<file path="config.mk">
export PLATFORM = ihp-sg13g2
export DESIGN_NAME = gpu_frame_reader
export DESIGN_NICKNAME = d
export VERILOG_FILES = /design/src/rtl/gpu_frame_reader_pkg.sv /design/src/rtl/gpu_frame_reader_pix_fifo.sv /design/src/rtl/gpu_frame_reader.sv
export SDC_FILE = /design/constraint.sdc
export NUM_CORES = 1
export LEC_CHECK = 0
export BUFFER_PORTS_ARGS = -buffer_cell sg13g2_buf_4
export CAP_MARGIN = 5
export CORE_MARGIN = 20
export CORE_UTILIZATION = 25
export CTS_CLUSTER_SIZE = 8
export DETAILED_ROUTE_END_ITERATION = 8
export RECOVER_POWER = 25
export SYNTH_ARGS = -nofsm -noshare
export SYNTH_HDL_FRONTEND = slang
export SYNTH_HIERARCHICAL = 1
export SYNTH_SLANG_ARGS = --single-unit
</file>
<file path="constraint.sdc">
create_clock -name clk -period 1.9 [get_ports clk]
set_input_delay 0.19 -clock clk [delete_from_list [all_inputs] [get_ports clk]]
set_output_delay 0.19 -clock clk [all_outputs]
set_load 0.005 [all_outputs]
</file>
<file path="src/rtl/gpu_frame_reader_pkg.sv">
// Shared types for the GPU frame reader: FIFO entry layout, FSM states and default geometry.
package gpu_pkg;

  localparam logic [31:0] DEF_FRAME_BASE = 32'h0;
  localparam int          DEF_W_LOG2     = 8;
  localparam int          DEF_H_LOG2     = 8;
  // Largest supported W_LOG2 + H_LOG2; smaller frames zero-extend the index.
  localparam int          IDX_MAX_W      = DEF_W_LOG2 + DEF_H_LOG2;

  typedef struct packed {
    logic [7:0]           enc;
    logic [7:0]           dec;
    logic [IDX_MAX_W-1:0] idx;
  } pix_entry_t;

  typedef enum logic [1:0] {
    ST_IDLE  = 2'd0,
    ST_FETCH = 2'd1,
    ST_DRAIN = 2'd2
  } state_e;

endpackage

</file>
<file path="src/rtl/gpu_frame_reader_pix_fifo.sv">
// Synchronous FIFO with occupancy count and flush; head is read straight from storage.
// Flush wins over push/pop; a push into a full FIFO is only accepted alongside a pop.
module pix_fifo #(
  parameter type T     = logic [7:0],
  parameter int  DEPTH = 8
) (
  input  logic                         clk,
  input  logic                         rst_n,
  input  logic                         flush,
  input  logic                         push,
  input  T                             push_dat,
  input  logic                         pop,
  output T                             head_dat,
  output logic [$clog2(DEPTH+1)-1:0]   count
);

  localparam int PTR_W = $clog2(DEPTH);
  localparam int CNT_W = $clog2(DEPTH+1);

  T                 mem_q [DEPTH];
  logic [PTR_W-1:0] wr_q, rd_q;
  logic [CNT_W-1:0] cnt_q;
  logic             do_push, do_pop;

  assign do_pop   = pop && !flush && (cnt_q != '0);
  assign do_push  = push && !flush && ((cnt_q != CNT_W'(DEPTH)) || do_pop);
  assign head_dat = mem_q[rd_q];
  assign count    = cnt_q;

  always_ff @(posedge clk or negedge rst_n) begin
    if (!rst_n) begin
      wr_q  <= '0;
      rd_q  <= '0;
      cnt_q <= '0;
    end else if (flush) begin
      wr_q  <= '0;
      rd_q  <= '0;
      cnt_q <= '0;
    end else begin
      if (do_push) wr_q <= wr_q + PTR_W'(1);
      if (do_pop)  rd_q <= rd_q + PTR_W'(1);
      case ({do_push, do_pop})
        2'b10:   cnt_q <= cnt_q + CNT_W'(1);
        2'b01:   cnt_q <= cnt_q - CNT_W'(1);
        default: cnt_q <= cnt_q;
      endcase
    end
  end

  // Storage needs no reset: entries are only observed while count is non-zero.
  always_ff @(posedge clk) begin
    if (do_push) mem_q[wr_q] <= push_dat;
  end

endmodule

</file>
<file path="src/rtl/gpu_frame_reader.sv">
// Back-pressured frame reader for the iomemory GPU port; first pixel valid 2 cycles after start.
// Reads issue only while FIFO entries plus the in-flight read stay below FIFO_DEPTH.
module gpu_frame_reader
  import gpu_pkg::*;
#(
  parameter int                ADDR_W     = 32,
  parameter logic [ADDR_W-1:0] FRAME_BASE = ADDR_W'(DEF_FRAME_BASE),
  parameter int                W_LOG2     = DEF_W_LOG2,
  parameter int                H_LOG2     = DEF_H_LOG2,
  parameter int                FIFO_DEPTH = 8
) (
  input  logic              clk,
  input  logic              rst_n,
  input  logic              start,
  input  logic              abort,
  output logic [ADDR_W-1:0] gpu_address,
  input  logic [7:0]        encrypted_gpu,
  input  logic [7:0]        decrypted_gpu,
  output logic              pix_valid,
  input  logic              pix_ready,
  output logic [7:0]        pix_enc,
  output logic [7:0]        pix_dec,
  output logic [W_LOG2-1:0] pix_x,
  output logic [H_LOG2-1:0] pix_y,
  output logic              pix_last,
  output logic              busy,
  output logic              frame_done
);

  localparam int               IDX_W    = W_LOG2 + H_LOG2;
  localparam int               CNT_W    = $clog2(FIFO_DEPTH+1);
  localparam logic [IDX_W-1:0] IDX_LAST = '1;
  localparam logic [CNT_W:0]   DEPTH_C  = (CNT_W+1)'(FIFO_DEPTH);

  state_e            state_q, state_d;
  logic [IDX_W-1:0]  idx_q, idx_d;
  logic [IDX_W-1:0]  infl_idx_q, infl_idx_d;
  logic              infl_q, infl_d;
  logic [ADDR_W-1:0] addr_q, addr_d;
  logic              done_q, done_d;

  logic [CNT_W-1:0]  fifo_cnt;
  logic              fifo_vld, pop, issue, head_last;
  pix_entry_t        push_ent, head;

  assign fifo_vld  = (fifo_cnt != '0);
  assign pop       = fifo_vld && pix_ready;
  assign head_last = fifo_vld && (head.idx == IDX_MAX_W'(IDX_LAST));
  // Credit check counts the read still in flight so its data always has a slot.
  assign issue     = (state_q == ST_FETCH) && !abort &&
                     (({1'b0, fifo_cnt} + {{CNT_W{1'b0}}, infl_q}) < DEPTH_C);

  assign push_ent  = '{enc: encrypted_gpu, dec: decrypted_gpu, idx: IDX_MAX_W'(infl_idx_q)};

  pix_fifo #(
    .T     (pix_entry_t),
    .DEPTH (FIFO_DEPTH)
  ) u_fifo (
    .clk      (clk),
    .rst_n    (rst_n),
    .flush    (abort),
    .push     (infl_q),
    .push_dat (push_ent),
    .pop      (pop),
    .head_dat (head),
    .count    (fifo_cnt)
  );

  always_comb begin
    state_d    = state_q;
    idx_d      = idx_q;
    infl_d     = 1'b0;
    infl_idx_d = infl_idx_q;
    addr_d     = addr_q;
    done_d     = 1'b0;
    if (abort) begin
      state_d = ST_IDLE;
      idx_d   = '0;
      addr_d  = FRAME_BASE;
    end else begin
      case (state_q)
        ST_IDLE: begin
          if (start) begin
            state_d = ST_FETCH;
            idx_d   = '0;
            addr_d  = FRAME_BASE;
          end
        end
        ST_FETCH: begin
          if (issue) begin
            infl_d     = 1'b1;
            infl_idx_d = idx_q;
            if (idx_q == IDX_LAST) begin
              state_d = ST_DRAIN;
            end else begin
              idx_d  = idx_q + IDX_W'(1);
              addr_d = FRAME_BASE + ADDR_W'(idx_q + IDX_W'(1));
            end
          end
        end
        ST_DRAIN: begin
          // The last pixel is the final entry, so its handshake ends the frame.
          if (pop && head_last) begin
            state_d = ST_IDLE;
            idx_d   = '0;
            addr_d  = FRAME_BASE;
            done_d  = 1'b1;
          end
        end
        default: state_d = ST_IDLE;
      endcase
    end
  end

  always_ff @(posedge clk or negedge rst_n) begin
    if (!rst_n) begin
      state_q    <= ST_IDLE;
      idx_q      <= '0;
      infl_q     <= 1'b0;
      infl_idx_q <= '0;
      addr_q     <= FRAME_BASE;
      done_q     <= 1'b0;
    end else begin
      state_q    <= state_d;
      idx_q      <= idx_d;
      infl_q     <= infl_d;
      infl_idx_q <= infl_idx_d;
      addr_q     <= addr_d;
      done_q     <= done_d;
    end
  end

  assign gpu_address = addr_q;
  assign busy        = (state_q != ST_IDLE);
  assign frame_done  = done_q;
  assign pix_valid   = fifo_vld;
  assign pix_last    = head_last;
  assign pix_enc     = fifo_vld ? head.enc : 8'h00;
  assign pix_dec     = fifo_vld ? head.dec : 8'h00;
  assign pix_x       = fifo_vld ? head.idx[W_LOG2-1:0] : '0;
  assign pix_y       = fifo_vld ? head.idx[IDX_W-1:W_LOG2] : '0;

endmodule

</file>
<file path="ihp-sg13g2_excerpts/config.mk">
# From ihp-sg13g2/config.mk (excerpt)
# A value set with ?= is a default, which the design's own settings replace.
export DONT_USE_CELLS += \
sg13g2_lgcp_1 \
sg13g2_sighold \
sg13g2_slgcp_1 \
sg13g2_dfrbp_2
export IO_PLACER_V ?= Metal2
export IO_PLACER_H ?= Metal3
export CORE_MARGIN ?= 17.5
export PLACE_DENSITY ?= 0.65
export MIN_ROUTING_LAYER    ?= Metal2
export MAX_ROUTING_LAYER    ?= Metal5
</file>
<file path="ihp-sg13g2_excerpts/tech.lef">
# From ihp-sg13g2/lef/sg13g2_tech.lef (excerpt)
LAYER Metal2
  TYPE ROUTING ;
  DIRECTION VERTICAL ;
  PITCH 0.48 ;
  WIDTH 0.20 ;
END Metal2
LAYER Metal3
  TYPE ROUTING ;
  DIRECTION HORIZONTAL ;
  PITCH 0.42 ;
  WIDTH 0.20 ;
END Metal3
LAYER Metal4
  TYPE ROUTING ;
  DIRECTION VERTICAL ;
  PITCH 0.48 ;
  WIDTH 0.20 ;
END Metal4
LAYER Metal5
  TYPE ROUTING ;
  DIRECTION HORIZONTAL ;
  PITCH 0.42 ;
  WIDTH 0.20 ;
END Metal5
# From ihp-sg13g2/lef/sg13g2_stdcell.lef (excerpt)
SITE CoreSite
  CLASS CORE ;
  SIZE 0.48 BY 3.78 ;
END CoreSite
</file>
<file path="ihp-sg13g2_excerpts/setRC.tcl">
# From ihp-sg13g2/setRC.tcl (excerpt)
# kohm/um and pF/um, for estimates until the routed wires are extracted.
set_layer_rc -layer Metal2 -resistance 2.53519E-03 -capacitance 1.69121E-04
set_layer_rc -layer Metal3 -resistance 1.54329E-03 -capacitance 1.82832E-04
set_layer_rc -layer Metal4 -resistance 6.31424E-04 -capacitance 1.66454E-04
set_layer_rc -layer Metal5 -resistance 6.84051E-04 -capacitance 8.57431E-05
set_wire_rc -signal -resistance 2.07259E-03 -capacitance 1.73072E-04
set_wire_rc -clock -resistance 2.48603E-03 -capacitance 1.44812E-04
</file>
<file path="ihp-sg13g2_excerpts/cells.lib">
/* An excerpt, not the whole library; the values are those that the flow read. It holds, for a
   selection of cell families, the type with the most total area after synthesis of the first run.
   It also covers part of the worst setup path after layout of the first run. Delay tables are given
   for some arcs of that path, cut to the rows and columns near its slews and loads. Where several
   tables fit an arc's edges, the slowest sets its delay; tables that set no delay on this path are
   left out. The other tables are samples, cut to their first index points. Other cells, attributes
   and tables are omitted. */
/* ihp-sg13g2/lib/sg13g2_stdcell_typ_1p20V_25C.lib */
library (sg13g2_stdcell_typ_1p20V_25C) {
  delay_model : table_lookup;
  capacitive_load_unit (1,pf);
  leakage_power_unit : "1pW";
  time_unit : "1ns";
  voltage_unit : "1V";
  nom_temperature : 25;
  nom_voltage : 1.2;
  operating_conditions (sg13g2_stdcell_typ_1p20V_25C) {
    process : 1;
    temperature : 25;
    voltage : 1.2;
  }
  lu_table_template (TIMING_DELAY_7x7ds1) {
    variable_1 : input_net_transition;
    variable_2 : total_output_net_capacitance;
  }
  power_lut_template (passive_POWER_7x1ds1) {
    variable_1 : input_transition_time;
  }
  cell (sg13g2_a21o_2) {
    area : 14.5152;
    pin (X) {
      direction : "output";
      function : "((A1*A2)+B1)";
      timing () {
        related_pin : "B1";
        timing_sense : positive_unate;
        timing_type : combinational;
        when : "(A1 * !A2)";
        cell_rise (TIMING_DELAY_7x7ds1) {
          index_1 ("0.0186, 0.0966, 0.174");
          index_2 ("0.001, 0.0468, 0.078");
          values ( \
            "0.0559497, 0.12724, 0.17081", \
            "0.0929691, 0.166065, 0.209562", \
            "0.116477, 0.192599, 0.236003" \
          );
        }
      }
    }
    pin (A1) {
      direction : "input";
      capacitance : 0.00289873;
      rise_capacitance : 0.00286464;
      fall_capacitance : 0.00293283;
    }
    pin (A2) {
      direction : "input";
      capacitance : 0.00289238;
      rise_capacitance : 0.00291945;
      fall_capacitance : 0.00286531;
    }
    pin (B1) {
      direction : "input";
      capacitance : 0.00274853;
      rise_capacitance : 0.00279527;
      fall_capacitance : 0.00270179;
    }
  }
  cell (sg13g2_buf_1) {
    area : 7.2576;
    cell_leakage_power : 110.317;
    pin (X) {
      direction : "output";
      function : "A";
    }
    pin (A) {
      direction : "input";
      capacitance : 0.00226339;
      rise_capacitance : 0.00229273;
      fall_capacitance : 0.00223405;
    }
  }
  cell (sg13g2_buf_16) {
    area : 45.36;
    pin (X) {
      direction : "output";
      function : "A";
      timing () {
        related_pin : "A";
        timing_sense : positive_unate;
        timing_type : combinational;
        cell_fall (TIMING_DELAY_7x7ds1) {
          index_1 ("0.0186, 0.0966");
          index_2 ("0.001, 0.3744");
          values ( \
            "0.0631229, 0.12956", \
            "0.100157, 0.167888" \
          );
        }
      }
    }
    pin (A) {
      direction : "input";
      capacitance : 0.0170499;
      rise_capacitance : 0.0173358;
      fall_capacitance : 0.016764;
    }
  }
  cell (sg13g2_dfrbpq_1) {
    area : 48.9888;
    cell_leakage_power : 510.516;
    pin (Q) {
      direction : "output";
      function : "IQ";
    }
    pin (CLK) {
      direction : "input";
      capacitance : 0.00276968;
      rise_capacitance : 0.00296935;
      fall_capacitance : 0.00253673;
      internal_power () {
        rise_power (passive_POWER_7x1ds1) {
          index_1 ("0.0186, 0.0966, 0.174");
          values ( \
            "0.0110468, 0.0106605, 0.0106869" \
          );
        }
      }
    }
    pin (D) {
      direction : "input";
      capacitance : 0.00141962;
      rise_capacitance : 0.00140953;
      fall_capacitance : 0.00142972;
    }
    pin (RESET_B) {
      direction : "input";
      capacitance : 0.00508666;
      rise_capacitance : 0.00509659;
      fall_capacitance : 0.00507838;
    }
    ff (IQ,IQN) {
      clear : "RESET_B'";
      clocked_on : "CLK";
      next_state : "D";
    }
  }
  cell (sg13g2_mux2_1) {
    area : 18.144;
    cell_leakage_power : 246.339;
    pin (X) {
      direction : "output";
      function : "(!S*A0)+(S*A1)";
    }
    pin (A0) {
      direction : "input";
      capacitance : 0.00278055;
      rise_capacitance : 0.00282301;
      fall_capacitance : 0.00273808;
    }
    pin (A1) {
      direction : "input";
      capacitance : 0.00288461;
      rise_capacitance : 0.0029269;
      fall_capacitance : 0.00284232;
    }
    pin (S) {
      direction : "input";
      capacitance : 0.00505031;
      rise_capacitance : 0.00509659;
      fall_capacitance : 0.00500403;
    }
  }
  cell (sg13g2_mux4_1) {
    area : 38.1024;
    pin (X) {
      direction : "output";
      function : "(A0*(!S0*!S1))+(A1*(S0*!S1))+(A2*(!S0*S1))+(A3*(S0*S1))";
      timing () {
        related_pin : "S0";
        timing_sense : negative_unate;
        timing_type : combinational;
        when : "(A2 * !A3 * S1)";
        cell_rise (TIMING_DELAY_7x7ds1) {
          index_1 ("0.0186, 0.0966, 0.174");
          index_2 ("0.001, 0.0234, 0.039");
          values ( \
            "0.175779, 0.256402, 0.301511", \
            "0.21308, 0.294029, 0.338883", \
            "0.238237, 0.318773, 0.363891" \
          );
        }
      }
    }
    pin (A0) {
      direction : "input";
      capacitance : 0.0027824;
      rise_capacitance : 0.00282588;
      fall_capacitance : 0.00273892;
    }
    pin (A1) {
      direction : "input";
      capacitance : 0.00275974;
      rise_capacitance : 0.00280055;
      fall_capacitance : 0.00271894;
    }
    pin (A2) {
      direction : "input";
      capacitance : 0.00278105;
      rise_capacitance : 0.0028228;
      fall_capacitance : 0.0027393;
    }
    pin (A3) {
      direction : "input";
      capacitance : 0.00284281;
      rise_capacitance : 0.00288339;
      fall_capacitance : 0.00280222;
    }
    pin (S0) {
      direction : "input";
      capacitance : 0.00824878;
      rise_capacitance : 0.00983066;
      fall_capacitance : 0.0066669;
    }
    pin (S1) {
      direction : "input";
      capacitance : 0.00501805;
      rise_capacitance : 0.0050733;
      fall_capacitance : 0.0049628;
    }
  }
  cell (sg13g2_nor4_2) {
    area : 21.7728;
    pin (Y) {
      direction : "output";
      function : "!(A+B+C+D)";
      timing () {
        related_pin : "A";
        timing_sense : negative_unate;
        timing_type : combinational;
        cell_rise (TIMING_DELAY_7x7ds1) {
          index_1 ("0.0186, 0.0966, 0.174");
          index_2 ("0.001, 0.0468, 0.078");
          values ( \
            "0.111204, 0.386114, 0.570494", \
            "0.13666, 0.41212, 0.597162", \
            "0.153314, 0.431654, 0.616906" \
          );
        }
      }
    }
    pin (A) {
      direction : "input";
      capacitance : 0.00575888;
      rise_capacitance : 0.00569235;
      fall_capacitance : 0.0058254;
    }
    pin (B) {
      direction : "input";
      capacitance : 0.00571716;
      rise_capacitance : 0.00569981;
      fall_capacitance : 0.0057345;
    }
    pin (C) {
      direction : "input";
      capacitance : 0.00567206;
      rise_capacitance : 0.00570015;
      fall_capacitance : 0.00564397;
    }
    pin (D) {
      direction : "input";
      capacitance : 0.00553397;
      rise_capacitance : 0.00571868;
      fall_capacitance : 0.00534926;
    }
  }
}
</file>
The excerpt's cells in the synthesized netlist of the first run
Instances and area
  dfrbpq_1: count 303, area 14843.6 um2
  mux2_1: count 273, area 4953.3 um2
  mux4_1: count 64, area 2438.6 um2
  buf_1: count 79, area 573.4 um2
  nor4_2: count 4, area 87.1 um2
  types not in the excerpt (36): count 317, area 3325.4 um2
  total: count 1040, area 26221.3 um2

Cell delays on the worst setup path of the routed design of the first run
Loads are pin plus wire capacitance. Wire resistance can move a delay away from a plain table lookup.
Launch
  path kind: register -> register
  launch clock arrival: 0.2626 ns
Arcs
  dfrbpq_2: arc CLK -> Q, edges rise -> fall, input wire delay 0.0000 ns, slew at the input 0.0240 ns, fanout 2, output load 0.0329 pF, cell delay 0.2125 ns
  buf_8: arc A -> X, edges fall -> fall, input wire delay 0.0001 ns, slew at the input 0.0628 ns, fanout 3, output load 0.0282 pF, cell delay 0.0937 ns
  buf_16: arc A -> X, edges fall -> fall, input wire delay 0.0006 ns, slew at the input 0.0270 ns, fanout 8, output load 0.0653 pF, cell delay 0.0781 ns
  mux4_1: arc S0 -> X, edges fall -> rise, input wire delay 0.0015 ns, slew at the input 0.0276 ns, fanout 1, output load 0.0083 pF, cell delay 0.2063 ns
  mux2_1: arc A1 -> X, edges rise -> rise, input wire delay 0.0001 ns, slew at the input 0.0536 ns, fanout 2, output load 0.0072 pF, cell delay 0.1092 ns
  nand4_1: arc D -> Y, edges rise -> fall, input wire delay 0.0000 ns, slew at the input 0.0467 ns, fanout 1, output load 0.0102 pF, cell delay 0.1656 ns
  buf_2: arc A -> X, edges fall -> fall, input wire delay 0.0001 ns, slew at the input 0.1445 ns, fanout 1, output load 0.0097 pF, cell delay 0.1242 ns
  nor4_2: arc A -> Y, edges fall -> rise, input wire delay 0.0001 ns, slew at the input 0.0319 ns, fanout 1, output load 0.0148 pF, cell delay 0.1981 ns
  buf_2: arc A -> X, edges rise -> rise, input wire delay 0.0004 ns, slew at the input 0.1964 ns, fanout 2, output load 0.0086 pF, cell delay 0.1350 ns
  buf_1: arc A -> X, edges rise -> rise, input wire delay 0.0001 ns, slew at the input 0.0365 ns, fanout 1, output load 0.0065 pF, cell delay 0.0736 ns
  buf_2: arc A -> X, edges rise -> rise, input wire delay 0.0001 ns, slew at the input 0.0360 ns, fanout 2, output load 0.0105 pF, cell delay 0.0789 ns
  a21o_1: arc A1 -> X, edges rise -> rise, input wire delay 0.0001 ns, slew at the input 0.0328 ns, fanout 2, output load 0.0093 pF, cell delay 0.1134 ns
  a21o_2: arc B1 -> X, edges rise -> rise, input wire delay 0.0001 ns, slew at the input 0.0510 ns, fanout 3, output load 0.0288 pF, cell delay 0.1148 ns
  buf_8: arc A -> X, edges rise -> rise, input wire delay 0.0004 ns, slew at the input 0.0744 ns, fanout 8, output load 0.0487 pF, cell delay 0.1014 ns
  a22oi_1: arc B2 -> Y, edges rise -> fall, input wire delay 0.0011 ns, slew at the input 0.0382 ns, fanout 1, output load 0.0058 pF, cell delay 0.0620 ns
At the end point
  data arrival time: 2.1344 ns
  required time: 2.0320 ns
  slack: -0.1024 ns

==> impl_metrics.xml, run 1 <==
<?xml version="1.0" encoding="UTF-8"?>
<metrics>
  <group name="status">
    <metric name="run_status" unit="">complete, but fails checks</metric>
    <metric name="failing_checks" unit="">negative setup slack</metric>
  </group>
  <group name="sta">
    <metric name="fin_skew" unit="ns">0.008270</metric>
    <metric name="clock.fmax" unit="GHz">0.4994</metric>
    <metric name="finalSetupViolations" unit="">18</metric>
    <metric name="final_hold_viol_count" unit="">0</metric>
    <metric name="layout_min_cycle_time" unit="ns">2.002</metric>
    <metric name="timing.max_slew.rel_slack" unit="%">78.90</metric>
    <metric name="fin_worst_hold_slack" unit="ns">0.1392</metric>
    <metric name="rsz0062_at_grt" unit="">true</metric>
    <metric name="fanout_violations" unit="">0</metric>
    <metric name="final_max_slew_viol_count" unit="">0</metric>
    <metric name="worst-slew-pin-transition" unit="ns">0.5290</metric>
    <metric name="finalWorstSetupSlack" unit="ns">-0.1024</metric>
    <metric name="post-route-period-util" unit="%">105.4</metric>
  </group>
  <group name="power">
    <metric name="p_seq_share" unit="%">58.9</metric>
    <metric name="total_switching_power" unit="mW">2.371</metric>
    <metric name="reported_leakage_power" unit="nW">4638</metric>
    <metric name="share_clk_of_total_power" unit="%">36.2</metric>
    <metric name="switching_share" unit="%">15.18</metric>
    <metric name="worst_ir_drop_vdd" unit="mV">15.91</metric>
    <metric name="comb_power_share" unit="%">4.8</metric>
    <metric name="internal_power" unit="mW">13.24</metric>
    <metric name="total_power" unit="mW">15.62</metric>
    <metric name="cellPowerDensity" unit="nW/um^2">491.8</metric>
  </group>
  <group name="setup_path">
    <metric name="slowest_cell_on_the_critical_path" unit="">sg13g2_dfrbpq_2</metric>
    <metric name="crit_path_max_incr_delay" unit="ns">0.21</metric>
    <metric name="critical_path.cell_chain" unit="">buf_8 -&gt; buf_16 -&gt; mux4_1 -&gt; mux2_1 -&gt; nand4_1 -&gt; buf_2 -&gt; nor4_2 -&gt; buf_2 -&gt; buf_1 -&gt; buf_2 -&gt; a21o_1 -&gt; a21o_2 -&gt; buf_8 -&gt; a22oi_1</metric>
    <metric name="path_common_cell" unit="">sg13g2_buf_2</metric>
    <metric name="timing.critical_path.arrival" unit="ns">2.13</metric>
    <metric name="crit_path_end_kind" unit="">register</metric>
    <metric name="critical_path_fanout_max" unit="">8</metric>
    <metric name="timing_worst_setup_path_type" unit="">reg -&gt; reg</metric>
    <metric name="crit_path_start_kind" unit="">register</metric>
    <metric name="critical_path_required" unit="ns">2.03</metric>
  </group>
  <group name="yosys">
    <metric name="syn-instance-count" unit="">1040</metric>
    <metric name="syn-cell-area" unit="sq um">26220</metric>
    <metric name="yosys_warnings" unit="">4</metric>
    <metric name="seq_area_frac_synth" unit="%">56.61</metric>
    <metric name="cell_variety_after_synth" unit="">41</metric>
    <metric name="yosys_register_bits" unit="">303</metric>
    <metric name="avgSynthCellArea" unit="sq um">25.21</metric>
  </group>
  <group name="cts">
    <metric name="path_clk_slew" unit="ns">0.02</metric>
    <metric name="cts-htree-levels" unit="">3</metric>
    <metric name="cts_inserted_buffers" unit="">47</metric>
    <metric name="worst_skew_pair.late_latency" unit="ns">0.26</metric>
    <metric name="tritoncts_num_sinks" unit="">303</metric>
    <metric name="clockRootBuffer" unit="">sg13g2_buf_16</metric>
    <metric name="tritoncts" unit="">done</metric>
    <metric name="ctsLongestPathBuffers" unit="">3</metric>
    <metric name="cts_hold_buf" unit="">0</metric>
  </group>
  <group name="detailed_routing">
    <metric name="wirelength_metal2" unit="um">25530</metric>
    <metric name="dr_wl_metal4" unit="um">387</metric>
    <metric name="dr.pass1.iters" unit="">4</metric>
    <metric name="wl_per_cell" unit="um">33.36</metric>
    <metric name="post-route-drc-count" unit="">0</metric>
    <metric name="drt-vias-per-instance" unit="">5.916</metric>
    <metric name="count_of_routing_violations_after_the_opening_detailed_route_iteration" unit="">306</metric>
    <metric name="detailroute.via_count" unit="">8578</metric>
    <metric name="metal3WireLength" unit="um">22450</metric>
    <metric name="ant_nets" unit="">0</metric>
    <metric name="routed_wl" unit="um">48370</metric>
  </group>
  <group name="final_layout">
    <metric name="final_cells" unit="">1450</metric>
    <metric name="flow.area_growth_from_synthesis" unit="%">21.11</metric>
    <metric name="drive_above_1_share" unit="%">13.93</metric>
    <metric name="num-nets-final" unit="">1470</metric>
    <metric name="antenna-diode-count" unit="">0</metric>
  </group>
  <group name="floorplanning">
    <metric name="num_tap_cells" unit="">0</metric>
    <metric name="floorplan.rows" unit="">84</metric>
    <metric name="die_area" unit="sq um">132400</metric>
    <metric name="floorplan.initialDensity" unit="%">25.53</metric>
    <metric name="core_area" unit="sq um">102700</metric>
    <metric name="dieHeight" unit="um">363.9</metric>
    <metric name="die_width" unit="um">363.9</metric>
    <metric name="num_io_pins" unit="">89</metric>
  </group>
  <group name="flow_run">
    <metric name="maxCapViolCount" unit="">0</metric>
  </group>
  <group name="place">
    <metric name="place.detailed.instances" unit="">1388</metric>
    <metric name="globalplace.congestion" unit="">0.4798</metric>
    <metric name="port-buffer-count" unit="">73</metric>
    <metric name="dpl.hpwl" unit="um">36210</metric>
  </group>
  <group name="min_path">
    <metric name="timing.hold.worst.class" unit="">in -&gt; reg</metric>
  </group>
  <group name="global_route">
    <metric name="grt_start_max_net_pins" unit="">9</metric>
    <metric name="grt_antenna_before_repair" unit="">0</metric>
    <metric name="gr_usage_total" unit="%">4.692</metric>
    <metric name="grt_pass1_vias" unit="">9675</metric>
    <metric name="globalRouteOverflowTotal" unit="">0</metric>
    <metric name="global_route_wire_length_before_repair" unit="um">72460</metric>
  </group>
</metrics>
cell families (layout without fill, tap and decap cells):
group                  Yosys count  in the layout  synth area share [%]
AO/OA/AOI/OAI                   66             66                 2.496
flip-flops                     303            303                 56.61
other                            2            271               0.05536
buffers and inverters          145            286                 5.058
multiplexers                   356            356                 29.64
XOR/XNOR                         5              5                0.2768
AND/OR/NAND/NOR                163            163                 5.868
placed cells by master (no fill, tap or decap), drive strengths merged, types with 7 or more instances in the layout:
master         n
mux2         292
buf          250
nand2         26
a21oi         19
mux4          64
nor2          26
and2          44
dfrbpq       303
dlygate4sd2   11
inv           25
nor2b          7
tiehi        256
a22oi         11
o21ai         29
tielo         15
nor4           8
nand4          9
nand2b        10
nand3         12
power by group through the flow:
stage          registers, mW  logic (mW)  clock network [mW]
4_1_cts                 9.21       0.756                5.71
6_report                9.21       0.754                5.66
3_3_place_gp            9.27       0.739                   0
2_1_floorplan           9.22       0.561                   0
5_1_grt                 9.23       0.836                5.93
3_5_place_dp            9.28       0.747                   0
critical path: cells and delay by family (launching register included):
family	cells	cell delay [ns]
buffers and inverters	7	0.67
AND/OR/NAND/NOR	2	0.37
multiplexers	2	0.32
AO/OA/AOI/OAI	3	0.28
flip-flops	1	0.21
worst paths after layout:
path	slack, ns	cells after the start	to	startpoint
setup / recovery	-0.10	14	idx_q[11]$_DFFE_PN0P_	u_fifo/rd_q[2]$_DFFE_PN0P_
hold / removal	0.14	3	state_q[0]$_DFFE_PN0P_	start
setup reg to reg	-0.10	14	idx_q[11]$_DFFE_PN0P_	u_fifo/rd_q[2]$_DFFE_PN0P_
hold reg to reg	0.28	2	infl_idx_q[6]$_DFFE_PN0P_	infl_idx_q[6]$_DFFE_PN0P_
max in group asynchronous	1.18	3	u_fifo/wr_q[1]$_DFFE_PN0P_	rst_n
min in group asynchronous	0.37	2	infl_idx_q[5]$_DFFE_PN0P_	rst_n
synth_stat cells:
| library cell | number | area (sq um) |
|---|---|---|
| sg13g2_nor2b_1 | 6 | 54.43 |
| sg13g2_or2_2 | 1 | 10.89 |
| sg13g2_nor4_1 | 4 | 43.55 |
| sg13g2_nor2_1 | 25 | 181.4 |
| sg13g2_and3_1 | 1 | 12.70 |
| sg13g2_tielo | 1 | 7.258 |
| sg13g2_nand2b_1 | 10 | 90.72 |
| sg13g2_buf_8 | 14 | 330.2 |
| sg13g2_nor4_2 | 4 | 87.09 |
| sg13g2_a21oi_1 | 18 | 163.3 |
| sg13g2_tiehi | 1 | 7.258 |
| sg13g2_xor2_1 | 3 | 43.55 |
| sg13g2_o21ai_1 | 29 | 263.1 |
| sg13g2_dfrbpq_1 | 303 | 14840 |
| sg13g2_nand4_1 | 9 | 97.98 |
| sg13g2_inv_1 | 24 | 130.6 |
| sg13g2_or4_1 | 2 | 29.03 |
| sg13g2_nor2b_2 | 1 | 12.70 |
| sg13g2_and2_1 | 44 | 399.2 |
| sg13g2_or2_1 | 3 | 27.22 |
| sg13g2_mux2_1 | 273 | 4953 |
| sg13g2_a21oi_2 | 1 | 14.52 |
| sg13g2_nand2_1 | 25 | 181.4 |
| sg13g2_nor2_2 | 1 | 10.89 |
| sg13g2_nand2_2 | 1 | 10.89 |
| sg13g2_a221oi_1 | 3 | 43.55 |
| sg13g2_mux2_2 | 19 | 379.2 |
| sg13g2_xnor2_1 | 2 | 29.03 |
| sg13g2_nor3_1 | 3 | 27.22 |
| sg13g2_or4_2 | 1 | 16.33 |
| sg13g2_and4_1 | 3 | 43.55 |
| sg13g2_buf_4 | 7 | 101.6 |
| sg13g2_nor3_2 | 1 | 16.33 |
| sg13g2_buf_1 | 79 | 573.4 |
| sg13g2_a22oi_1 | 11 | 119.3 |
| sg13g2_or3_1 | 4 | 50.80 |
| sg13g2_nand3_1 | 12 | 108.9 |
| sg13g2_nand3b_1 | 2 | 25.40 |
| sg13g2_mux4_1 | 64 | 2439 |
| sg13g2_buf_2 | 21 | 190.5 |
| sg13g2_a21o_1 | 4 | 50.80 |
state kept, by name, summed over array words and instances (netlist names):
name          flops
frame_done        1
gpu_address       2
idx_q            15
infl_idx_q       16
infl_q            1
state_q           2
u_fifo/count      4
u_fifo/mem_q    256
u_fifo/rd_q       3
u_fifo/wr_q       3
per-stage QoR:
step                TNS (ns)  setup slack, ns  instance area, sq um  utilization, %
floorplan                  0          0.03533                 28170               -
global placement      -4.082          -0.2489                 29320           28.54
detailed placement    -4.547          -0.2791                 29320           28.54
CTS                  -0.9543          -0.1818                 31710           30.87
global route          -4.339          -0.2397                 31760           30.92
finish                -1.370          -0.1024                 31760           30.92
what timing repair did:
item | 4_1_cts | 5_1_grt
resized for setup | 23 | 22
endpoints found under the setup margin | 36 | 36
setup buffers | 6 | 7
pin swaps | 2 | 5
layout make-up:
cell class	instances	area, sq um
clock buffer	49	2223
clock inverter	1	5.443
fill	6521	70970
inverter	24	130.6
multi-input combinational	590	10060
sequential	303	14850
tie	271	1967
timing repair buffer	212	2526
per-layer routing:
metal	part of all wire, %	vias up	global-route usage [%]
Metal1	-	4561	-
Metal2	53	3954	10.98
Metal3	46	63	8.059
Metal4	0.80	0	0
Metal5	0	-	0
(Power assumes the default switching activity.)
==> inputs of run 2 (changes only) <==
CORE_MARGIN = not set   (was 20)
CTS_BUF_LIST = sg13g2_buf_8   (was not set)
GPL_ROUTABILITY_DRIVEN = 0   (was not set)
==> run 2 against run 1 <==
Compared with the run above:
- the flow still finishes with violations (negative setup slack)
- critical endpoint is now pix_last
- clock skew about the same
- cell count increased by 1.4%
- clock power fell by 38%
- global-route usage rose by 0.23 points
- sequential share of layout area up 1.6 points
- largest cell class unchanged
- setup slack better by 0.051 ns
- hold slack got worse by 0.089 ns
- first-iteration DRC count rose by 21%
- flip-flop and latch count unchanged
- total power is 14% lower
- critical path depth down 4
- largest power group unchanged
- wire length up 0.89%
==> impl_metrics.xml, run 2 (synthesis results as in run 1) <==
<?xml version="1.0" encoding="UTF-8"?>
<metrics>
  <group name="status">
    <metric name="run_status" unit="">complete, but fails checks</metric>
    <metric name="failing_checks" unit="">negative setup slack</metric>
  </group>
  <group name="final_layout">
    <metric name="registers_with_the_highest_flip_flop_counts" unit="">u_fifo/mem_q: 256 flops, infl_idx_q: 16 flops, idx_q: 15 flops</metric>
    <metric name="fillerInstances" unit="">6666</metric>
    <metric name="sequential_cell_area" unit="sq um">14850</metric>
    <metric name="num-nets-final" unit="">1490</metric>
    <metric name="layout_commonest_cell" unit="">sg13g2_dfrbpq_1</metric>
    <metric name="flow.area_growth_from_synthesis" unit="%">17.14</metric>
    <metric name="layout_common_cells" unit="">sg13g2_dfrbpq_1, sg13g2_mux2_1, sg13g2_tiehi</metric>
    <metric name="drive_above_1_share" unit="%">13.27</metric>
    <metric name="antenna-diode-count" unit="">0</metric>
    <metric name="largest_register_ffs" unit="">256</metric>
    <metric name="layout.cell_area.non_filler" unit="sq um">30720</metric>
    <metric name="multi_input_area" unit="sq um">10030</metric>
    <metric name="top_register" unit="">u_fifo/mem_q</metric>
  </group>
  <group name="global_route">
    <metric name="grt_antenna_before_repair" unit="">0</metric>
    <metric name="grt_start_max_net_pins" unit="">9</metric>
    <metric name="global_route_wire_length_before_repair" unit="um">73190</metric>
    <metric name="globalRouteOverflowTotal" unit="">0</metric>
    <metric name="gr_usage_total" unit="%">4.923</metric>
    <metric name="grt_pass1_vias" unit="">9731</metric>
  </group>
  <group name="setup_path">
    <metric name="cp.buffers_inverters" unit="">5</metric>
    <metric name="worstReg2RegStart" unit="">u_fifo/count[1]$_DFFE_PN0P_</metric>
    <metric name="reg_to_reg_critical_path_endpoint" unit="">u_fifo/mem_q[7][12]$_DFFE_PP_</metric>
    <metric name="timing.critical_path.arrival" unit="ns">1.76</metric>
    <metric name="timing_worst_setup_path_type" unit="">reg -&gt; out</metric>
    <metric name="path_depth" unit="">10</metric>
    <metric name="setup.worst_path.end" unit="">pix_last</metric>
    <metric name="crit_path_end_kind" unit="">output pin</metric>
    <metric name="regToRegSetupSlack" unit="ns">0.03</metric>
    <metric name="critical_path.cell_chain" unit="">buf_8 -&gt; buf_8 -&gt; mux4_1 -&gt; mux2_1 -&gt; nand4_1 -&gt; nor4_2 -&gt; buf_2 -&gt; buf_2 -&gt; and2_1 -&gt; buf_4</metric>
    <metric name="critical_path_fanout_max" unit="">6</metric>
    <metric name="slowest_cell_on_the_critical_path" unit="">sg13g2_nand4_1</metric>
    <metric name="critical_path_required" unit="ns">1.71</metric>
    <metric name="crit_path_max_incr_delay" unit="ns">0.22</metric>
    <metric name="startpoint" unit="">u_fifo/rd_q[2]$_DFFE_PN0P_</metric>
    <metric name="crit_path_start_kind" unit="">register</metric>
    <metric name="reg2regPathDepth" unit="">8</metric>
    <metric name="critical-path-top-delay-family" unit="">buffers and inverters</metric>
  </group>
  <group name="floorplanning">
    <metric name="die_width" unit="um">358.9</metric>
    <metric name="dieHeight" unit="um">358.9</metric>
    <metric name="num_tap_cells" unit="">0</metric>
    <metric name="num_io_pins" unit="">89</metric>
    <metric name="floorplan.rows" unit="">85</metric>
    <metric name="core_area" unit="sq um">103900</metric>
    <metric name="die_area" unit="sq um">128800</metric>
    <metric name="floorplan.initialDensity" unit="%">25.23</metric>
  </group>
  <group name="sta">
    <metric name="clock.fmax" unit="GHz">0.5123</metric>
    <metric name="finalWorstSetupSlack" unit="ns">-0.05191</metric>
    <metric name="rsz0062_at_grt" unit="">true</metric>
    <metric name="final_hold_viol_count" unit="">0</metric>
    <metric name="timing.max_slew.rel_slack" unit="%">83.16</metric>
    <metric name="fin_skew" unit="ns">0.007955</metric>
    <metric name="total_negative_slack" unit="ns">-0.05191</metric>
    <metric name="finalSetupViolations" unit="">1</metric>
    <metric name="layout_min_cycle_time" unit="ns">1.952</metric>
    <metric name="worst-slew-pin-transition" unit="ns">0.4222</metric>
    <metric name="post-route-period-util" unit="%">102.7</metric>
    <metric name="fanout_violations" unit="">0</metric>
    <metric name="final_max_slew_viol_count" unit="">0</metric>
  </group>
  <group name="detailed_routing">
    <metric name="ant_nets" unit="">0</metric>
    <metric name="post-route-drc-count" unit="">0</metric>
    <metric name="count_of_routing_violations_after_the_opening_detailed_route_iteration" unit="">369</metric>
    <metric name="routed_wl" unit="um">48800</metric>
    <metric name="wl_per_cell" unit="um">33.20</metric>
    <metric name="drt-vias-per-instance" unit="">5.938</metric>
    <metric name="dr.pass1.iters" unit="">4</metric>
    <metric name="detailroute.via_count" unit="">8729</metric>
  </group>
  <group name="cts">
    <metric name="path_clk_slew" unit="ns">0.03</metric>
    <metric name="tritoncts_num_sinks" unit="">303</metric>
    <metric name="ctsLongestPathBuffers" unit="">3</metric>
    <metric name="cts_inserted_buffers" unit="">47</metric>
    <metric name="worst_skew_pair.late_latency" unit="ns">0.30</metric>
    <metric name="clockRootBuffer" unit="">sg13g2_buf_8</metric>
    <metric name="tritoncts" unit="">done</metric>
    <metric name="cts-htree-levels" unit="">3</metric>
  </group>
  <group name="min_path">
    <metric name="timing.hold.worst.class" unit="">in -&gt; reg</metric>
  </group>
  <group name="place">
    <metric name="place_area" unit="sq um">29350</metric>
    <metric name="port-buffer-count" unit="">73</metric>
    <metric name="dpl.hpwl" unit="um">36150</metric>
  </group>
  <group name="power">
    <metric name="worst_ir_drop_vdd" unit="mV">4.420</metric>
    <metric name="cellPowerDensity" unit="nW/um^2">438.8</metric>
    <metric name="reported_leakage_power" unit="nW">4754</metric>
  </group>
  <group name="flow_run">
    <metric name="maxCapViolCount" unit="">0</metric>
  </group>
</metrics>
## run 2: cell count changes in the layout (fill, tap and decap cells not counted), sizes merged
cell | previous run | this run
buf | 250 | 263
dlygate4sd2 | 11 | 18
## run 2: final cells by class
type,instances,area share (%)
inverter,24,0.4253
clock buffer,49,3.763
sequential,303,48.33
tie,271,6.403
multi-input combinational,590,32.67
timing repair buffer,232,8.394
clock inverter,1,0.01772
## run 2: worst min path at each step
stage          cells past startpoint                          end                        start
2_1_floorplan                      1       state_q[1]$_DFFE_PN0P_                        abort
3_3_place_gp                       2    infl_idx_q[9]$_DFFE_PN0P_    infl_idx_q[9]$_DFFE_PN0P_
3_5_place_dp                       2  gpu_address[16]$_DFFE_PN0P_  gpu_address[16]$_DFFE_PN0P_
4_1_cts                            2       state_q[1]$_DFFE_PN0P_                        abort
5_1_grt                            2       state_q[1]$_DFFE_PN0P_                        abort
6_report                           2       state_q[1]$_DFFE_PN0P_                        abort
## run 2: per-layer routing
layer	wire length, um	vias to the layer above	share of wire [%]	global-route usage, %
Metal5	0	-	0	0
Metal4	642	0	1.3	0.03271
Metal3	25060	114	51	9.200
Metal2	23090	4000	47	10.52
Metal1	-	4615	-	-
## run 2: worst register-to-register path, stage delays in order (launching register included)
cell	delay, ns
sg13g2_dfrbpq_1	0.21
sg13g2_or4_1	0.23
sg13g2_and2_1	0.12
sg13g2_nor2b_1	0.09
sg13g2_a21oi_1	0.18
sg13g2_nand4_1	0.10
sg13g2_buf_1	0.29
sg13g2_buf_1	0.31
sg13g2_mux2_1	0.22
## run 2: power breakdown
part           total (mW)  internal [mW]  switching, mW
Combinational       0.773          0.424          0.350
Sequential           9.19           9.06          0.132
Clock                3.52           1.90           1.61
## run 2: through the flow
stage	worst slack [ns]	instances	hold WS, ns	power (mW)	utilization, %
after global routing	-0.2251	1470	0.001699	13.87	29.55
after floorplan	0.03533	1309	0.2427	9.785	-
final	-0.05191	1470	0.05050	13.48	29.55
after CTS	-0.1196	1459	0.004986	13.52	29.51
after global placement	-0.003457	1402	0.2725	10.02	28.24
after detailed placement	-0.04388	1402	0.2672	10.04	28.24
## run 2: what timing repair did
item / 4_1_cts / 5_1_grt
pin swaps: 3 / 3
hold buffers: 0 / 0
gates resized for setup: 20 / 11
setup endpoints to repair: 31 / 34
setup buffers: 7 / 12
==> inputs of run 3 (changes only) <==
PLACE_DENSITY = 0.47   (was not set)
==> run 3 against run 2 <==
Compared with the run above:
- the flow still finishes with violations (negative setup slack)
- fmax is 3.8% lower
- clock skew increased by 0.0024 ns
- critical endpoint unchanged
- register-to-register slack worse by 0.03 ns
- final area is 1.1% higher
- critical path depth stayed put
- utilization grew 0.33 points
- setup slack got worse by 0.077 ns
- hold slack better by 0.055 ns
- flip-flop and latch count is the same
- via count is 0.44% lower
- sequential share of layout area down 0.52 points
==> impl_metrics.xml, run 3 (synthesis results as in run 1) <==
<?xml version="1.0" encoding="UTF-8"?>
<metrics>
  <group name="status">
    <metric name="run_status" unit="">complete, but fails checks</metric>
    <metric name="failing_checks" unit="">negative setup slack</metric>
  </group>
  <group name="floorplanning">
    <metric name="dieHeight" unit="um">358.9</metric>
    <metric name="floorplan.initialDensity" unit="%">25.23</metric>
    <metric name="die_area" unit="sq um">128800</metric>
    <metric name="die_width" unit="um">358.9</metric>
    <metric name="num_tap_cells" unit="">0</metric>
    <metric name="core_area" unit="sq um">103900</metric>
    <metric name="floorplan.rows" unit="">85</metric>
    <metric name="num_io_pins" unit="">89</metric>
  </group>
  <group name="sta">
    <metric name="fanout_violations" unit="">0</metric>
    <metric name="finalSetupViolations" unit="">2</metric>
    <metric name="timing.max_slew.rel_slack" unit="%">80.45</metric>
    <metric name="rsz0062_at_grt" unit="">true</metric>
    <metric name="finalWorstSetupSlack" unit="ns">-0.1288</metric>
    <metric name="final_hold_viol_count" unit="">0</metric>
    <metric name="fin_skew" unit="ns">0.01036</metric>
    <metric name="clock.fmax" unit="GHz">0.4929</metric>
    <metric name="worst-slew-pin-transition" unit="ns">0.4901</metric>
    <metric name="total_negative_slack" unit="ns">-0.1922</metric>
    <metric name="post-route-period-util" unit="%">106.8</metric>
    <metric name="final_max_slew_viol_count" unit="">0</metric>
    <metric name="layout_min_cycle_time" unit="ns">2.029</metric>
    <metric name="fin_worst_hold_slack" unit="ns">0.1054</metric>
  </group>
  <group name="power">
    <metric name="p_seq_share" unit="%">67.6</metric>
    <metric name="switching_share" unit="%">15.97</metric>
    <metric name="comb_power_share" unit="%">5.9</metric>
    <metric name="internal_power" unit="mW">11.42</metric>
    <metric name="share_clk_of_total_power" unit="%">26.5</metric>
    <metric name="total_switching_power" unit="mW">2.172</metric>
    <metric name="cellPowerDensity" unit="nW/um^2">437.9</metric>
    <metric name="worst_ir_drop_vdd" unit="mV">4.062</metric>
    <metric name="reported_leakage_power" unit="nW">4728</metric>
  </group>
  <group name="cts">
    <metric name="tritoncts" unit="">done</metric>
    <metric name="cts_inserted_buffers" unit="">48</metric>
    <metric name="ctsLongestPathBuffers" unit="">3</metric>
    <metric name="cts_hold_buf" unit="">0</metric>
    <metric name="path_clk_slew" unit="ns">0.03</metric>
    <metric name="worst_skew_pair.late_latency" unit="ns">0.31</metric>
    <metric name="tritoncts_num_sinks" unit="">303</metric>
    <metric name="clockRootBuffer" unit="">sg13g2_buf_8</metric>
    <metric name="cts-htree-levels" unit="">3</metric>
  </group>
  <group name="flow_run">
    <metric name="maxCapViolCount" unit="">0</metric>
  </group>
  <group name="detailed_routing">
    <metric name="detailroute.via_count" unit="">8691</metric>
    <metric name="dr.pass1.iters" unit="">4</metric>
    <metric name="count_of_routing_violations_after_the_opening_detailed_route_iteration" unit="">272</metric>
    <metric name="drt-vias-per-instance" unit="">5.876</metric>
    <metric name="wl_per_cell" unit="um">34.67</metric>
    <metric name="post-route-drc-count" unit="">0</metric>
    <metric name="routed_wl" unit="um">51280</metric>
    <metric name="ant_nets" unit="">0</metric>
  </group>
  <group name="final_layout">
    <metric name="flow.area_growth_from_synthesis" unit="%">18.43</metric>
    <metric name="fillerInstances" unit="">6711</metric>
    <metric name="registers_with_the_highest_flip_flop_counts" unit="">u_fifo/mem_q: 256 flops, infl_idx_q: 16 flops, idx_q: 15 flops</metric>
    <metric name="layout_commonest_cell" unit="">sg13g2_dfrbpq_1</metric>
    <metric name="final_cells" unit="">1479</metric>
    <metric name="largest_register_ffs" unit="">256</metric>
    <metric name="num-nets-final" unit="">1498</metric>
    <metric name="drive_above_1_share" unit="%">14.20</metric>
    <metric name="antenna-diode-count" unit="">0</metric>
    <metric name="post-route-util" unit="%">29.88</metric>
    <metric name="layout_common_cells" unit="">sg13g2_dfrbpq_1, sg13g2_mux2_1, sg13g2_tiehi</metric>
    <metric name="top_register" unit="">u_fifo/mem_q</metric>
  </group>
  <group name="place">
    <metric name="place.detailed.instances" unit="">1402</metric>
    <metric name="port-buffer-count" unit="">73</metric>
    <metric name="dpl.hpwl" unit="um">37610</metric>
  </group>
  <group name="setup_path">
    <metric name="critical_path_fanout_max" unit="">7</metric>
    <metric name="timing_worst_setup_path_type" unit="">reg -&gt; out</metric>
    <metric name="crit_path_end_kind" unit="">output pin</metric>
    <metric name="startpoint" unit="">u_fifo/rd_q[0]$_DFFE_PN0P_</metric>
    <metric name="crit_path_start_kind" unit="">register</metric>
    <metric name="reg2regPathDepth" unit="">12</metric>
    <metric name="timing.critical_path.arrival" unit="ns">1.84</metric>
    <metric name="critical_path_required" unit="ns">1.71</metric>
    <metric name="regToRegSetupSlack" unit="ns">0</metric>
    <metric name="reg_to_reg_critical_path_endpoint" unit="">idx_q[6]$_DFFE_PN0P_</metric>
    <metric name="worstReg2RegStart" unit="">u_fifo/rd_q[0]$_DFFE_PN0P_</metric>
    <metric name="setup.worst_path.end" unit="">pix_last</metric>
  </group>
  <group name="global_route">
    <metric name="global_route_wire_length_before_repair" unit="um">75610</metric>
    <metric name="grt_antenna_before_repair" unit="">0</metric>
    <metric name="globalRouteOverflowTotal" unit="">0</metric>
    <metric name="grt_start_max_net_pins" unit="">9</metric>
    <metric name="grt_pass1_vias" unit="">9662</metric>
    <metric name="gr_usage_total" unit="%">5.195</metric>
  </group>
  <group name="min_path">
    <metric name="timing.hold.worst.class" unit="">in -&gt; reg</metric>
  </group>
</metrics>
## run 3: cell count changes in the layout (fill, tap and decap cells not counted), sizes merged
cell	delta
inv	+2
buf	+6
dlygate4sd2	+1
## run 3: power groups by stage
stage | sequential [mW] | combinational (mW) | clock [mW]
final | 9.19 | 0.809 | 3.60
after CTS | 9.19 | 0.775 | 3.69
after detailed placement | 9.28 | 0.764 | 0
after global routing | 9.21 | 0.906 | 3.93
after floorplan | 9.22 | 0.561 | 0
after global placement | 9.28 | 0.763 | 0
## run 3: layout make-up
| type | instances | area, sq um | area share, % |
|---|---|---|---|
| sequential | 303 | 14850 | 47.81 |
| tie | 271 | 1967 | 6.333 |
| clock inverter | 3 | 30.84 | 0.09932 |
| timing repair buffer | 239 | 2861 | 9.214 |
| multi-input combinational | 590 | 10060 | 32.40 |
| inverter | 24 | 130.6 | 0.4207 |
| clock buffer | 49 | 1156 | 3.722 |
## run 3: worst min path at each step
stage / cells past startpoint / startpoint / end / slack, ns
after CTS: 1 / rst_n / idx_q[10]$_DFFE_PN0P_ / 0.06
after global placement: 2 / infl_idx_q[15]$_DFFE_PN0P_ / infl_idx_q[15]$_DFFE_PN0P_ / 0.27
final: 2 / decrypted_gpu[4] / u_fifo/mem_q[2][20]$_DFFE_PP_ / 0.11
after floorplan: 1 / abort / state_q[1]$_DFFE_PN0P_ / 0.24
after global routing: 2 / encrypted_gpu[0] / u_fifo/mem_q[7][24]$_DFFE_PP_ / 0.05
after detailed placement: 2 / infl_idx_q[13]$_DFFE_PN0P_ / infl_idx_q[13]$_DFFE_PN0P_ / 0.28
## run 3: layer usage
| layer | vias up | wire [um] | track usage [%] |
|---|---|---|---|
| Metal3 | 34 | 26220 | 9.725 |
| Metal4 | 0 | 123 | 0 |
| Metal1 | 4637 | - | - |
| Metal2 | 4020 | 24930 | 11.11 |
| Metal5 | - | 0 | 0 |
## run 3: per-stage QoR
step,area (sq um),worst slack [ns],power [mW]
after floorplan,28170,0.03533,9.785
after global placement,29400,-0.08172,10.04
after detailed placement,29400,-0.1618,10.05
after CTS,30810,-0.1951,13.65
after global routing,31060,-0.2819,14.04
final,31060,-0.1288,13.60
## run 3: what timing repair did
item | in CTS | in global routing
endpoints found under the setup margin | 36 | 46
endpoints found under the hold margin | 0 | 0
pin swaps | 4 | 4
setup buffers | 8 | 18
resized for setup | 29 | 25
## run 3: critical path, cell delays in order (launching register included)
cell,delay [ns]
sg13g2_dfrbpq_2,0.21
sg13g2_buf_8,0.10
sg13g2_buf_2,0.15
sg13g2_mux4_1,0.13
sg13g2_mux2_1,0.11
sg13g2_nand4_1,0.24
sg13g2_nor4_2,0.19
sg13g2_buf_2,0.14
sg13g2_buf_8,0.07
sg13g2_and2_1,0.08
sg13g2_buf_4,0.09
